--- src/rtl/control_pipe_unit.sv ---
// control_pipe_unit
//   Main-decoder control path for a 5-stage MIPS-like pipeline. The opcode is
//   decoded combinationally in D. The controls then travel through the E, M
//   and W pipeline registers. A saturating counter records illegal opcodes
//   that were actually issued.
//
// Parameters
//   Opcode_width  opcode field width (decode constants are 6-bit MIPS codes)
//   ALU_OP_width  ALUOp width, must be >= 3
//   EXT_ISA       1 enables bne/andi/ori/slti; 0 decodes them as illegal
//   CNT_width     illegal-opcode counter width
//
// Ports
//   CLK, RST                 clock, asynchronous active-low reset
//   Opcode, Stall_D, Flush_E decode opcode, decode hold, execute bubble request
//   Jump_D .. Illegal_D      combinational decode-stage flags
//   *_E, ALUOp_E             execute-stage controls
//   *_M, *_W                 memory / writeback-stage controls
//   Illegal_Count            saturating count of issued illegal opcodes
module control_pipe_unit #(
  parameter int Opcode_width = 6,
  parameter int ALU_OP_width = 3,
  parameter int EXT_ISA      = 1,
  parameter int CNT_width    = 8
) (
  input  logic                    CLK,
  input  logic                    RST,
  input  logic [Opcode_width-1:0] Opcode,
  input  logic                    Stall_D,
  input  logic                    Flush_E,
  output logic                    Jump_D,
  output logic                    Branch_D,
  output logic                    BranchNE_D,
  output logic                    Illegal_D,
  output logic                    RegWrite_E,
  output logic                    MemtoReg_E,
  output logic                    MemWrite_E,
  output logic                    ALUSrc_E,
  output logic                    RegDst_E,
  output logic                    ZeroExt_E,
  output logic [ALU_OP_width-1:0] ALUOp_E,
  output logic                    RegWrite_M,
  output logic                    MemtoReg_M,
  output logic                    MemWrite_M,
  output logic                    RegWrite_W,
  output logic                    MemtoReg_W,
  output logic [CNT_width-1:0]    Illegal_Count
);

  localparam logic [Opcode_width-1:0] OP_RTYPE = Opcode_width'(6'b000000);
  localparam logic [Opcode_width-1:0] OP_J     = Opcode_width'(6'b000010);
  localparam logic [Opcode_width-1:0] OP_BEQ   = Opcode_width'(6'b000100);
  localparam logic [Opcode_width-1:0] OP_BNE   = Opcode_width'(6'b000101);
  localparam logic [Opcode_width-1:0] OP_ADDI  = Opcode_width'(6'b001000);
  localparam logic [Opcode_width-1:0] OP_SLTI  = Opcode_width'(6'b001010);
  localparam logic [Opcode_width-1:0] OP_ANDI  = Opcode_width'(6'b001100);
  localparam logic [Opcode_width-1:0] OP_ORI   = Opcode_width'(6'b001101);
  localparam logic [Opcode_width-1:0] OP_LW    = Opcode_width'(6'b100011);
  localparam logic [Opcode_width-1:0] OP_SW    = Opcode_width'(6'b101011);
  localparam logic [CNT_width-1:0]    CNT_MAX  = {CNT_width{1'b1}};
  localparam bit                      EXT_ON   = (EXT_ISA != 0);

  logic                    dec_regwrite, dec_regdst, dec_alusrc, dec_memwrite;
  logic                    dec_memtoreg, dec_zeroext;
  logic [ALU_OP_width-1:0] dec_aluop;
  logic                    issue;

  logic                    regwrite_e_d, memtoreg_e_d, memwrite_e_d;
  logic                    alusrc_e_d, regdst_e_d, zeroext_e_d;
  logic [ALU_OP_width-1:0] aluop_e_d;
  logic                    regwrite_e_q, memtoreg_e_q, memwrite_e_q;
  logic                    alusrc_e_q, regdst_e_q, zeroext_e_q;
  logic [ALU_OP_width-1:0] aluop_e_q;
  logic                    regwrite_m_q, memtoreg_m_q, memwrite_m_q;
  logic                    regwrite_w_q, memtoreg_w_q;
  logic [CNT_width-1:0]    cnt_d, cnt_q;

  always_comb begin
    dec_regwrite = 1'b0;
    dec_regdst   = 1'b0;
    dec_alusrc   = 1'b0;
    dec_memwrite = 1'b0;
    dec_memtoreg = 1'b0;
    dec_zeroext  = 1'b0;
    dec_aluop    = '0;
    Branch_D     = 1'b0;
    BranchNE_D   = 1'b0;
    Jump_D       = 1'b0;
    Illegal_D    = 1'b0;
    case (Opcode)
      OP_LW: begin
        dec_regwrite = 1'b1;
        dec_alusrc   = 1'b1;
        dec_memtoreg = 1'b1;
      end
      OP_SW: begin
        dec_alusrc   = 1'b1;
        dec_memwrite = 1'b1;
      end
      OP_RTYPE: begin
        dec_regwrite = 1'b1;
        dec_regdst   = 1'b1;
        dec_aluop    = ALU_OP_width'(3'b010);
      end
      OP_ADDI: begin
        dec_regwrite = 1'b1;
        dec_alusrc   = 1'b1;
      end
      OP_BEQ: begin
        dec_aluop = ALU_OP_width'(3'b001);
        Branch_D  = 1'b1;
      end
      OP_J: Jump_D = 1'b1;
      // Extended opcodes fall back to illegal when the extension is disabled.
      OP_BNE: begin
        if (EXT_ON) begin
          dec_aluop  = ALU_OP_width'(3'b001);
          BranchNE_D = 1'b1;
        end else begin
          Illegal_D = 1'b1;
        end
      end
      OP_ANDI, OP_ORI: begin
        if (EXT_ON) begin
          dec_regwrite = 1'b1;
          dec_alusrc   = 1'b1;
          dec_zeroext  = 1'b1;
          dec_aluop    = (Opcode == OP_ANDI) ? ALU_OP_width'(3'b011)
                                             : ALU_OP_width'(3'b100);
        end else begin
          Illegal_D = 1'b1;
        end
      end
      OP_SLTI: begin
        if (EXT_ON) begin
          dec_regwrite = 1'b1;
          dec_alusrc   = 1'b1;
          dec_aluop    = ALU_OP_width'(3'b101);
        end else begin
          Illegal_D = 1'b1;
        end
      end
      default: Illegal_D = 1'b1;
    endcase
  end

  // A held instruction is re-presented next cycle, so it enters E as a bubble
  // now; a flush always wins. Only an issued illegal opcode is counted.
  assign issue = !Stall_D && !Flush_E;

  always_comb begin
    regwrite_e_d = issue & dec_regwrite;
    memtoreg_e_d = issue & dec_memtoreg;
    memwrite_e_d = issue & dec_memwrite;
    alusrc_e_d   = issue & dec_alusrc;
    regdst_e_d   = issue & dec_regdst;
    zeroext_e_d  = issue & dec_zeroext;
    aluop_e_d    = issue ? dec_aluop : '0;
    cnt_d        = cnt_q;
    if (issue && Illegal_D && (cnt_q != CNT_MAX)) begin
      cnt_d = cnt_q + CNT_width'(1);
    end
  end

  always_ff @(posedge CLK or negedge RST) begin
    if (!RST) begin
      regwrite_e_q <= 1'b0;
      memtoreg_e_q <= 1'b0;
      memwrite_e_q <= 1'b0;
      alusrc_e_q   <= 1'b0;
      regdst_e_q   <= 1'b0;
      zeroext_e_q  <= 1'b0;
      aluop_e_q    <= '0;
      regwrite_m_q <= 1'b0;
      memtoreg_m_q <= 1'b0;
      memwrite_m_q <= 1'b0;
      regwrite_w_q <= 1'b0;
      memtoreg_w_q <= 1'b0;
      cnt_q        <= '0;
    end else begin
      regwrite_e_q <= regwrite_e_d;
      memtoreg_e_q <= memtoreg_e_d;
      memwrite_e_q <= memwrite_e_d;
      alusrc_e_q   <= alusrc_e_d;
      regdst_e_q   <= regdst_e_d;
      zeroext_e_q  <= zeroext_e_d;
      aluop_e_q    <= aluop_e_d;
      regwrite_m_q <= regwrite_e_q;
      memtoreg_m_q <= memtoreg_e_q;
      memwrite_m_q <= memwrite_e_q;
      regwrite_w_q <= regwrite_m_q;
      memtoreg_w_q <= memtoreg_m_q;
      cnt_q        <= cnt_d;
    end
  end

  assign RegWrite_E    = regwrite_e_q;
  assign MemtoReg_E    = memtoreg_e_q;
  assign MemWrite_E    = memwrite_e_q;
  assign ALUSrc_E      = alusrc_e_q;
  assign RegDst_E      = regdst_e_q;
  assign ZeroExt_E     = zeroext_e_q;
  assign ALUOp_E       = aluop_e_q;
  assign RegWrite_M    = regwrite_m_q;
  assign MemtoReg_M    = memtoreg_m_q;
  assign MemWrite_M    = memwrite_m_q;
  assign RegWrite_W    = regwrite_w_q;
  assign MemtoReg_W    = memtoreg_w_q;
  assign Illegal_Count = cnt_q;

endmodule

--- config.mk ---
export PLATFORM = ihp-sg13g2
export DESIGN_NAME = control_pipe_unit
export DESIGN_NICKNAME = d
export VERILOG_FILES = /design/src/rtl/control_pipe_unit.sv
export SDC_FILE = /design/constraint.sdc
export NUM_CORES = 1
export LEC_CHECK = 0
export BUFFER_PORTS_ARGS = -buffer_cell sg13g2_buf_1
export CAP_MARGIN = 20
export CORE_UTILIZATION = 28
export CTS_BUF_LIST = sg13g2_buf_8
export DETAILED_ROUTE_END_ITERATION = 8
export GPL_TIMING_DRIVEN = 0
export SYNTH_ARGS = -nofsm -noshare
export SYNTH_HDL_FRONTEND = slang
export SYNTH_SLANG_ARGS = --single-unit
--- constraint.sdc ---
create_clock -name CLK -period 1.45 [get_ports CLK]
set_clock_uncertainty 0.05 [all_clocks]
set_input_delay 0 -clock CLK [delete_from_list [all_inputs] [get_ports CLK]]
set_output_delay 0 -clock CLK [all_outputs]
set_load 0.005 [all_outputs]
==> summary.txt, run 1 <==
Logic synthesis
  – Syn Nets: 110
  – YS warnings: 1
  – Main combinational cell family by area after synthesis: simple AND/OR/NAND/NOR gates
  – Synthesized area per cell: 18.8 µm²
  – Simple-gate share of the synthesized area: 0.267
  – Top cell type's share of synthesized area: 0.574
  – Most common cell in the netlist: dfrbpq_1
  – Post-synthesis compound-gate area fraction: 0.0503
  – Yosys cell types: 27
  – Top cells by count, synth: 22 x dfrbpq_1, 10 x nor2_1, 8 x nand2_1
  – Proportion of synthesized area in mux cells: 0.0387
  – Xor/xnor share of the synthesized area: 0.0232
  – Post-Syn Instances: 100
  – Yosys top cell by area: dfrbpq_1
  – Ys flop type: dfrbpq_1
  – #FFs+latches synth: 22
  – Synth top area cells: dfrbpq_1 57%, mux2_1 3.9%, nor2_1 3.9%
  – Mapped cell area: 1880 µm²
  – Register area share after synthesis: 0.574

Power
  – Final Total Pwr: 0.00154 W
  – Power Dens Cells: 668 nW/µm²
  – Pleak: 269 nW
  – P_int: 0.00126 W
  – Clock share of power: 0.260
  – Sequential share of power: 0.629
  – Max rail drop VDD: 0.00209 V
  – Sw power: 0.000274 W
  – Combinational share of power: 0.111
  – Switching Fraction: 0.178

Critical path
  – Max FO, Critical Path: 4
  – Crit Path Class: flip-flop to flip-flop
  – Critical Path End Type: flip-flop
  – Slowest stage delay, CP: 0.22 ns
  – FF-to-FF setup slack: 0.31 ns
  – CP bufs+invs: 0
  – Arrival @ worst endpoint: 1.11 ns
  – Crit Reg-Reg Endpoint: Illegal_Count[2]
  – Req. time, crit path: 1.42 ns
  – CP delay by family, top: simple AND/OR/NAND/NOR gates
  – CP startpoint kind: flip-flop
  – CP Cell Sequence: and2_1, and3_1, nand4_1, and4_1, xor2_1
  – R2R cell count: 5
  – Slowest cell on crit path: dfrbpq_1
  – Critical R2R Launch: Illegal_Count[0]

Route
  – Metal3 Wirelength: 1.67 mm
  – DRC errors left: 0
  – WL final: 3.59 mm
  – Antenna Violating Nets Remaining: 0
  – Initial detailed-routing violation count: 29
  – First-pass DRT Iterations: 4
  – Metal2 Wirelength: 1.88 mm
  – WL/cell: 24.3 µm
  – DR vias/cell: 5.74
  – WL Metal4: 42 µm
  – Detailed-route via count: 849

Clock network
  – Clk Latency, worst-skew pair: 0.14 ns
  – Clock root cell: buf_8
  – Clk slew on worst S/H paths: 0.03 ns
  – Post-CTS Setup Bufs: 0
  – Inserted Clock Buffers: 5
  – CTS tree: built
  – Post-cts resize count: 0
  – Clock Tree Buf Depth: 2
  – CTS Hold Buffers Added: 0
  – H-tree depth: 2
  – CTS sink count: 22

Floorplanning
  – Die height: 117 µm
  – Die area: 13700 µm²
  – Starting density of the core: 0.291
  – Core Area: 6440 µm²
  – Die Span X: 117 µm
  – I/O pins: 36
  – Row cnt: 21
  – Tapcell count: 0

Timing
  – RSZ-0062 raised after global routing: false
  – Setup ws final: 0.307 ns
  – Slew headroom: 0.905
  – Fin. Hold Viols: 0
  – Fin. max-slew vios: 0
  – Max Clk Rate: 875 MHz
  – Fin crit period: 1.14 ns
  – Final setup violation count: 0
  – Worst-margin pin slew: 0.237 ns
  – Max-fanout violation count: 0
  – Period utilization: 0.788
  – Setup Total Neg Slack: 0 ns

GRT
  – Largest net degree at the start of global routing: 9
  – GR Overflow Total: 0
  – GRT Util Overall: 0.0383
  – Number of global-route vias before repair: 914
  – Initial antenna violation count: 0
  – First-pass GRT wire length: 5.73 mm

Placement
  – DP HPWL: 2.92 mm
  – Global placer's final weighted congestion: 0.555
  – Setup WS pre-CTS: 0.320 ns
  – I/O Buffers: 33

Finish
  – Fin nets: 158
  – Diode count: 0
  – Max reg flops: 8
  – Share of layout cells above drive strength 1: 0.0811
  – Filler cells: 416
  – Final core occ: 0.358
  – Synth-to-Final Area Change: 22.7%

Min path
  – Hold path depth: 4
  – Hold worst-path end: ALUOp_E[0]
  – Hold path startpoint: Stall_D
  – Worst hold path type: input pin to flip-flop

Flow run
  – Max cap viols: 0

Run status
  – Run status: complete, no violations
==> routing by layer <==
metal	vias up	share of wire	track usage
Metal1	460	-	-
Metal2	376	0.52	0.0984
Metal3	13	0.46	0.0598
Metal4	0	0.012	0
Metal5	-	0	0
==> cell usage in the layout, fill, tap and decap left out, types with 2 or more instances in the layout <==
| cell type | synthesis | final |
|---|---|---|
| buf_1 | 0 | 41 |
| dfrbpq_1 | 22 | 22 |
| nor2_1 | 10 | 10 |
| nand2_1 | 8 | 8 |
| buf_8 | 2 | 7 |
| o21ai_1 | 6 | 6 |
| nor2b_1 | 6 | 6 |
| nand2b_1 | 5 | 5 |
| inv_1 | 3 | 5 |
| nand4_1 | 5 | 5 |
| nand3_1 | 4 | 4 |
| and2_1 | 4 | 4 |
| mux2_1 | 4 | 4 |
| nor4_1 | 3 | 3 |
| a21oi_1 | 3 | 3 |
| nor3_1 | 2 | 2 |
| xnor2_1 | 2 | 2 |
==> cell type report <==
class | count | area [µm²] | area share
buffer | 4 | 70.8 | 0.0307
clock buffer | 5 | 118 | 0.0512
clock inverter | 2 | 10.9 | 0.00473
inverter | 3 | 16.3 | 0.00709
multi-input combinational | 71 | 711 | 0.309
sequential | 22 | 1080 | 0.468
timing repair buffer | 41 | 298 | 0.129
==> cell families (layout without fill, tap and decap cells) <==
kind of cell	after synthesis	after routing
flip-flops	22	22
AO/OA/AOI/OAI	10	10
AND/OR/NAND/NOR	54	54
XOR/XNOR	3	3
buffers and inverters	7	55
multiplexers	4	4
==> power groups by stage <==
stage | Sequential, W | Clock [W] | Combinational (W)
6_report | 0.000967 | 0.000401 | 0.000171
5_1_grt | 0.000974 | 0.000433 | 0.000191
2_1_floorplan | 0.000965 | 0 | 0.0000941
3_3_place_gp | 0.000968 | 0 | 0.000164
4_1_cts | 0.000967 | 0.000410 | 0.000174
3_5_place_dp | 0.000972 | 0 | 0.000172
==> per-stage QoR <==
step | hold WS (ns) | instances | cell area, µm²
5_1_grt | 0.0495 | 148 | 2300
6_report | 0.0266 | 148 | 2300
2_1_floorplan | 0.0107 | 100 | 1880
3_3_place_gp | 0.0939 | 133 | 2120
4_1_cts | 0.0250 | 148 | 2300
3_5_place_dp | 0.152 | 141 | 2170
==> worst max-delay path by stage <==
| stage | start | endpoint | slack, ns | cells after the start |
|---|---|---|---|---|
| after floorplan | Illegal_Count[0] | Illegal_Count[2] | 0.44 | 5 |
| after global placement | Illegal_Count[0] | Illegal_Count[2] | 0.34 | 5 |
| after detailed placement | Illegal_Count[0] | Illegal_Count[2] | 0.32 | 5 |
| after CTS | Illegal_Count[0] | Illegal_Count[2] | 0.31 | 5 |
| after global routing | Illegal_Count[0] | Illegal_Count[2] | 0.23 | 5 |
| final | Illegal_Count[0] | Illegal_Count[2] | 0.31 | 5 |
==> worst reg2reg max path, stage delays in order, from the launching register on <==
cell and delay, ns:
dfrbpq_1 0.22, and2_1 0.13, and3_1 0.17, nand4_1 0.20, and4_1 0.16, xor2_1 0.09
(Power assumes the default switching activity.)
==> run 2: changes to the inputs <==
- clock period: 1.45 -> 1.2 ns (I/O delays scaled with it)
==> run 2 against run 1 <==
  * Register-to-register slack worse by 0.21 ns
  * Flip-flop and latch count stayed put
  * Highest routed layer unchanged
  * Combinational power is 20% higher
  * Largest cell class unchanged
  * Sequential power is 21% higher
  * Core utilization is 0.11 points higher
  * First-iteration DRC count is 59% higher
  * Via count is 1.4% higher
  * Critical path type unchanged
  * Power is 21% higher
==> summary.txt, run 2 (synthesis results as in run 1) <==
Critical path
  – Arrival @ worst endpoint: 1.07 ns
  – Critical Path End Type: flip-flop
  – Slowest stage delay, CP: 0.22 ns
  – CP Cell Sequence: and2_1, and3_1, nand4_1, buf_1, nand4_1, xnor2_1
  – Cell mode on critical path: nand4_1
  – Crit Path Class: flip-flop to flip-flop
  – CP startpoint kind: flip-flop
  – FF-to-FF setup slack: 0.1 ns
  – Crit Reg-Reg Endpoint: Illegal_Count[1]
  – Slowest cell on crit path: dfrbpq_1
  – Req. time, crit path: 1.16 ns
  – R2R cell count: 6
  – Max FO, Critical Path: 4
  – Critical R2R Launch: Illegal_Count[0]

Timing
  – Period utilization: 0.920
  – Setup Total Neg Slack: 0 ns
  – RSZ-0062 raised after global routing: false
  – Max-fanout violation count: 0
  – Fin. Hold Viols: 0
  – Fin. max-slew vios: 0
  – Setup ws final: 0.0959 ns
  – Slew headroom: 0.906
  – Max Clk Rate: 906 MHz
  – Worst-margin pin slew: 0.236 ns
  – Final setup violation count: 0
  – Fin crit period: 1.10 ns

Floorplanning
  – Tapcell count: 0
  – Core Area: 6440 µm²
  – Row cnt: 21
  – I/O pins: 36
  – Starting density of the core: 0.291
  – Die Span X: 117 µm
  – Die height: 117 µm
  – Die area: 13700 µm²

Clock network
  – CTS tree: built
  – Clk slew on worst S/H paths: 0.03 ns
  – CTS Hold Buffers Added: 0
  – Clock root cell: buf_8
  – CTS sink count: 22
  – Inserted Clock Buffers: 5
  – H-tree depth: 2
  – Clock Tree Buf Depth: 2
  – Clk Latency, worst-skew pair: 0.14 ns

Power
  – Sequential share of power: 0.629
  – Power Dens Cells: 805 nW/µm²
  – P_int: 0.00153 W
  – Clock share of power: 0.260
  – Switching Fraction: 0.178
  – Sw power: 0.000331 W
  – Max rail drop VDD: 0.00252 V
  – Combinational share of power: 0.111
  – Pleak: 268 nW

GRT
  – Largest net degree at the start of global routing: 9
  – First-pass GRT wire length: 5.73 mm
  – Number of global-route vias before repair: 914
  – GRT Util Overall: 0.0383
  – GR Overflow Total: 0
  – Initial antenna violation count: 0

Min path
  – Hold path startpoint: Stall_D
  – Worst hold path type: input pin to flip-flop
  – Hold path depth: 4
  – Hold worst-path end: ALUOp_E[0]

Route
  – Initial detailed-routing violation count: 46
  – WL Metal4: 59 µm
  – Metal3 Wirelength: 1.68 mm
  – DRC errors left: 0
  – Antenna Violating Nets Remaining: 0
  – DR vias/cell: 5.78
  – WL/cell: 24.2 µm
  – Detailed-route via count: 861
  – WL final: 3.60 mm
  – Metal2 Wirelength: 1.86 mm
  – First-pass DRT Iterations: 4

Finish
  – Share of layout cells above drive strength 1: 0.0805
  – Fin nets: 159
  – Synth-to-Final Area Change: 23.1%
  – Commonest non-fill, non-tap cell in the layout: buf_1
  – Diode count: 0
  – Layout Cells excl Fill: 149
  – Max reg flops: 8
  – Commonest cells after routing, fill and taps aside: 42 x buf_1, 22 x dfrbpq_1, 10 x nor2_1

Placement
  – I/O Buffers: 33
  – DP HPWL: 2.92 mm
  – Setup WS pre-CTS: 0.0702 ns
  – Placed instance count: 141
  – Global placer's final weighted congestion: 0.555

Flow run
  – Max cap viols: 0

Run status
  – Run status: complete, no violations
run 2: cell count changes in the layout (fill, tap and decap cells not counted):
cell,change
buf_1,+1
run 2: worst max path at each step:
stage / from / endpoint / cells past startpoint
floorplan: Illegal_Count[0] / Illegal_Count[2] / 5
global placement: Illegal_Count[0] / Illegal_Count[2] / 5
detailed placement: Illegal_Count[0] / Illegal_Count[2] / 5
CTS: Illegal_Count[0] / Illegal_Count[2] / 5
global route: Illegal_Count[0] / Illegal_Count[0] / 6
finish: Illegal_Count[0] / Illegal_Count[1] / 6
run 2: layout make-up:
| type | instances | area, µm² |
|---|---|---|
| Buffer | 4 | 70.8 |
| Multi-Input combinational cell | 71 | 711 |
| Timing Repair Buffer | 42 | 305 |
| Sequential cell | 22 | 1080 |
| Fill cell | 417 | 4130 |
| Clock inverter | 2 | 10.9 |
| Inverter | 3 | 16.3 |
| Clock buffer | 5 | 118 |
run 2: layer usage:
metal | GRT usage | share of wire | vias to the layer above
Metal1 | - | - | 461
Metal2 | 0.0984 | 0.52 | 383
Metal3 | 0.0598 | 0.47 | 17
Metal4 | 0 | 0.016 | 0
Metal5 | 0 | 0 | -
run 2: through the flow:
stage          power [W]  area [µm²]  hold WS, ns   util
2_1_floorplan    0.00128        1880       0.0107      -
3_3_place_gp     0.00137        2120       0.0939  0.329
3_5_place_dp     0.00138        2170        0.152  0.338
4_1_cts          0.00187        2300       0.0250  0.358
5_1_grt          0.00193        2310       0.0495  0.359
6_report         0.00186        2310       0.0262  0.359
run 2: critical path, delay by kind of cell (launching register included):
family / cells / cell delay, ns
simple gates: 4 / 0.51
flops: 1 / 0.22
buf+inv: 1 / 0.11
xor+xnor: 1 / 0.09
run 2: what timing repair did:
action / CTS / global route
resized for setup: 0 / 0
endpoints found under the setup margin: 0 / 1
setup buffers: 0 / 1
run 2: power groups by stage:
stage,Clock (W),Sequential [W],Combinational (W)
floorplan,0,0.00117,0.000114
global placement,0,0.00117,0.000198
detailed placement,0,0.00117,0.000208
CTS,0.000495,0.00117,0.000210
global route,0.000523,0.00118,0.000231
finish,0.000484,0.00117,0.000206
==> run 3: changes to the inputs <==
- CORE_MARGIN: default -> 24
==> run 3 against run 2 <==
  * Global-route usage down 0.78 points
  * Hold slack better by 0.0061 ns
  * Clock power up 1%
  * First-iteration DRC count up 28%
  * Non-clock buffer count up 1
  * Critical path depth unchanged
==> summary.txt, run 3 (synthesis results as in run 1) <==
Critical path
  – CP startpoint kind: flip-flop
  – CP Cell Sequence: and2_1, and3_1, nand4_1, buf_2, and4_1, xor2_1
  – CP delay by family, top: simple AND/OR/NAND/NOR gates
  – Slowest cell on crit path: dfrbpq_1
  – Crit Path Class: flip-flop to flip-flop
  – CP bufs+invs: 1
  – Max FO, Critical Path: 4
  – Slowest stage delay, CP: 0.21 ns
  – Critical Path End Type: flip-flop
  – Req. time, crit path: 1.17 ns
  – Arrival @ worst endpoint: 1.06 ns

Power
  – Pleak: 268 nW
  – Power Dens Cells: 799 nW/µm²
  – Max rail drop VDD: 0.00244 V
  – Final Total Pwr: 0.00186 W

Route
  – Antenna Violating Nets Remaining: 0
  – WL/cell: 24.7 µm
  – WL Metal4: 8 µm
  – Detailed-route via count: 828
  – Initial detailed-routing violation count: 59
  – Metal3 Wirelength: 1.84 mm
  – First-pass DRT Iterations: 3
  – DR vias/cell: 5.52
  – DRC errors left: 0
  – WL final: 3.70 mm
  – Metal2 Wirelength: 1.85 mm

Clock network
  – Inserted Clock Buffers: 5
  – CTS tree: built
  – Clk slew on worst S/H paths: 0.03 ns
  – Clock root cell: buf_8
  – Clock Tree Buf Depth: 2
  – CTS sink count: 22
  – H-tree depth: 2
  – Clk Latency, worst-skew pair: 0.14 ns

Min path
  – Worst hold path type: input pin to flip-flop

Floorplanning
  – Die Span X: 130 µm
  – Core Area: 6480 µm²
  – I/O pins: 36
  – Die area: 16900 µm²
  – Die height: 130 µm
  – Row cnt: 21
  – Tapcell count: 0
  – Starting density of the core: 0.290

Placement
  – I/O Buffers: 33
  – Global placer's final weighted congestion: 0.511
  – DP HPWL: 3.09 mm

Timing
  – Fin. Hold Viols: 0
  – Fin crit period: 1.09 ns
  – Slew headroom: 0.915
  – Fin. max-slew vios: 0
  – Max-fanout violation count: 0
  – RSZ-0062 raised after global routing: false
  – Max Clk Rate: 918 MHz
  – Worst-margin pin slew: 0.214 ns
  – Setup Total Neg Slack: 0 ns
  – Period utilization: 0.907
  – Final setup violation count: 0

Flow run
  – Max cap viols: 0

Finish
  – Max reg flops: 8
  – Synth-to-Final Area Change: 24.1%
  – Diode count: 0
  – Fin nets: 160
  – Commonest cells after routing, fill and taps aside: 41 x buf_1, 22 x dfrbpq_1, 10 x nor2_1
  – Commonest non-fill, non-tap cell in the layout: buf_1
  – Filler cells: 430
  – Share of layout cells above drive strength 1: 0.0867

GRT
  – Initial antenna violation count: 0
  – GR Overflow Total: 0
  – Largest net degree at the start of global routing: 9
  – Number of global-route vias before repair: 891
  – First-pass GRT wire length: 5.77 mm
  – GRT Util Overall: 0.0305

Run status
  – Run status: complete, no violations
-- run 3: changes by cell type in the layout (fill, tap and decap cells not counted) --
cell / delta
dlygate4sd3_1: +1
buf_1: -1
buf_2: +1
-- run 3: final timing paths --
kind / from / end / slack, ns / depth (start not counted)
setup / recovery: Illegal_Count[0] / Illegal_Count[2] / 0.11 / 6
hold / removal: Stall_D / ALUOp_E[0] / 0.03 / 4
setup reg to reg: Illegal_Count[0] / Illegal_Count[2] / 0.11 / 6
hold reg to reg: MemtoReg_E / MemtoReg_M / 0.15 / 0
max in group asynchronous: RST / Illegal_Count[6] / 0.74 / 3
min in group asynchronous: RST / Illegal_Count[7] / 0.08 / 2
-- run 3: report_power, final --
part	total, W	switching [W]	internal (W)
Combinational	0.000208	0.0000983	0.000109
Clock	0.000489	0.000177	0.000312
Sequential	0.00116	0.0000555	0.00111
-- run 3: what timing repair did --
| action | 4_1_cts | 5_1_grt |
|---|---|---|
| gates resized for setup | 0 | 0 |
| hold buffers | 1 | 0 |
| endpoints found under the setup margin | 0 | 1 |
| endpoints found under the hold margin | 2 | 0 |
| setup buffers | 0 | 1 |
-- run 3: cell type report --
cell class                 instances  area, µm²  share of cell area
inverter                           3       16.3             0.00701
timing repair buffer              43        323               0.139
clock inverter                     2       10.9             0.00468
multi-input combinational         71        711               0.306
sequential                        22       1080               0.463
clock buffer                       5        118              0.0507
buffer                             4       70.8              0.0304
-- run 3: routing by layer --
layer | GRT usage | vias up | share of wire
Metal1 | - | 461 | -
Metal2 | 0.0706 | 363 | 0.50
Metal3 | 0.0532 | 4 | 0.50
Metal4 | 0 | 0 | 0.0022
Metal5 | 0 | - | 0
-- run 3: worst reg2reg max path, stage delays in order, from the launching register on --
cell and delay, ns:
dfrbpq_1 0.21, and2_1 0.12, and3_1 0.17, nand4_1 0.12, buf_2 0.11, and4_1 0.10, xor2_1 0.09
-- run 3: stage by stage --
step | setup WS [ns] | hold WS, ns | utilization | area (µm²) | instances
6_report | 0.111 | 0.0322 | 0.359 | 2330 | 150
5_1_grt | 0.0366 | 0.0516 | 0.359 | 2330 | 150
4_1_cts | 0.0251 | 0.0294 | 0.358 | 2320 | 149
3_5_place_dp | 0.0324 | 0.139 | 0.336 | 2170 | 141
3_3_place_gp | 0.0960 | 0.0944 | 0.327 | 2120 | 133
2_1_floorplan | 0.189 | 0.0107 | - | 1880 | 100
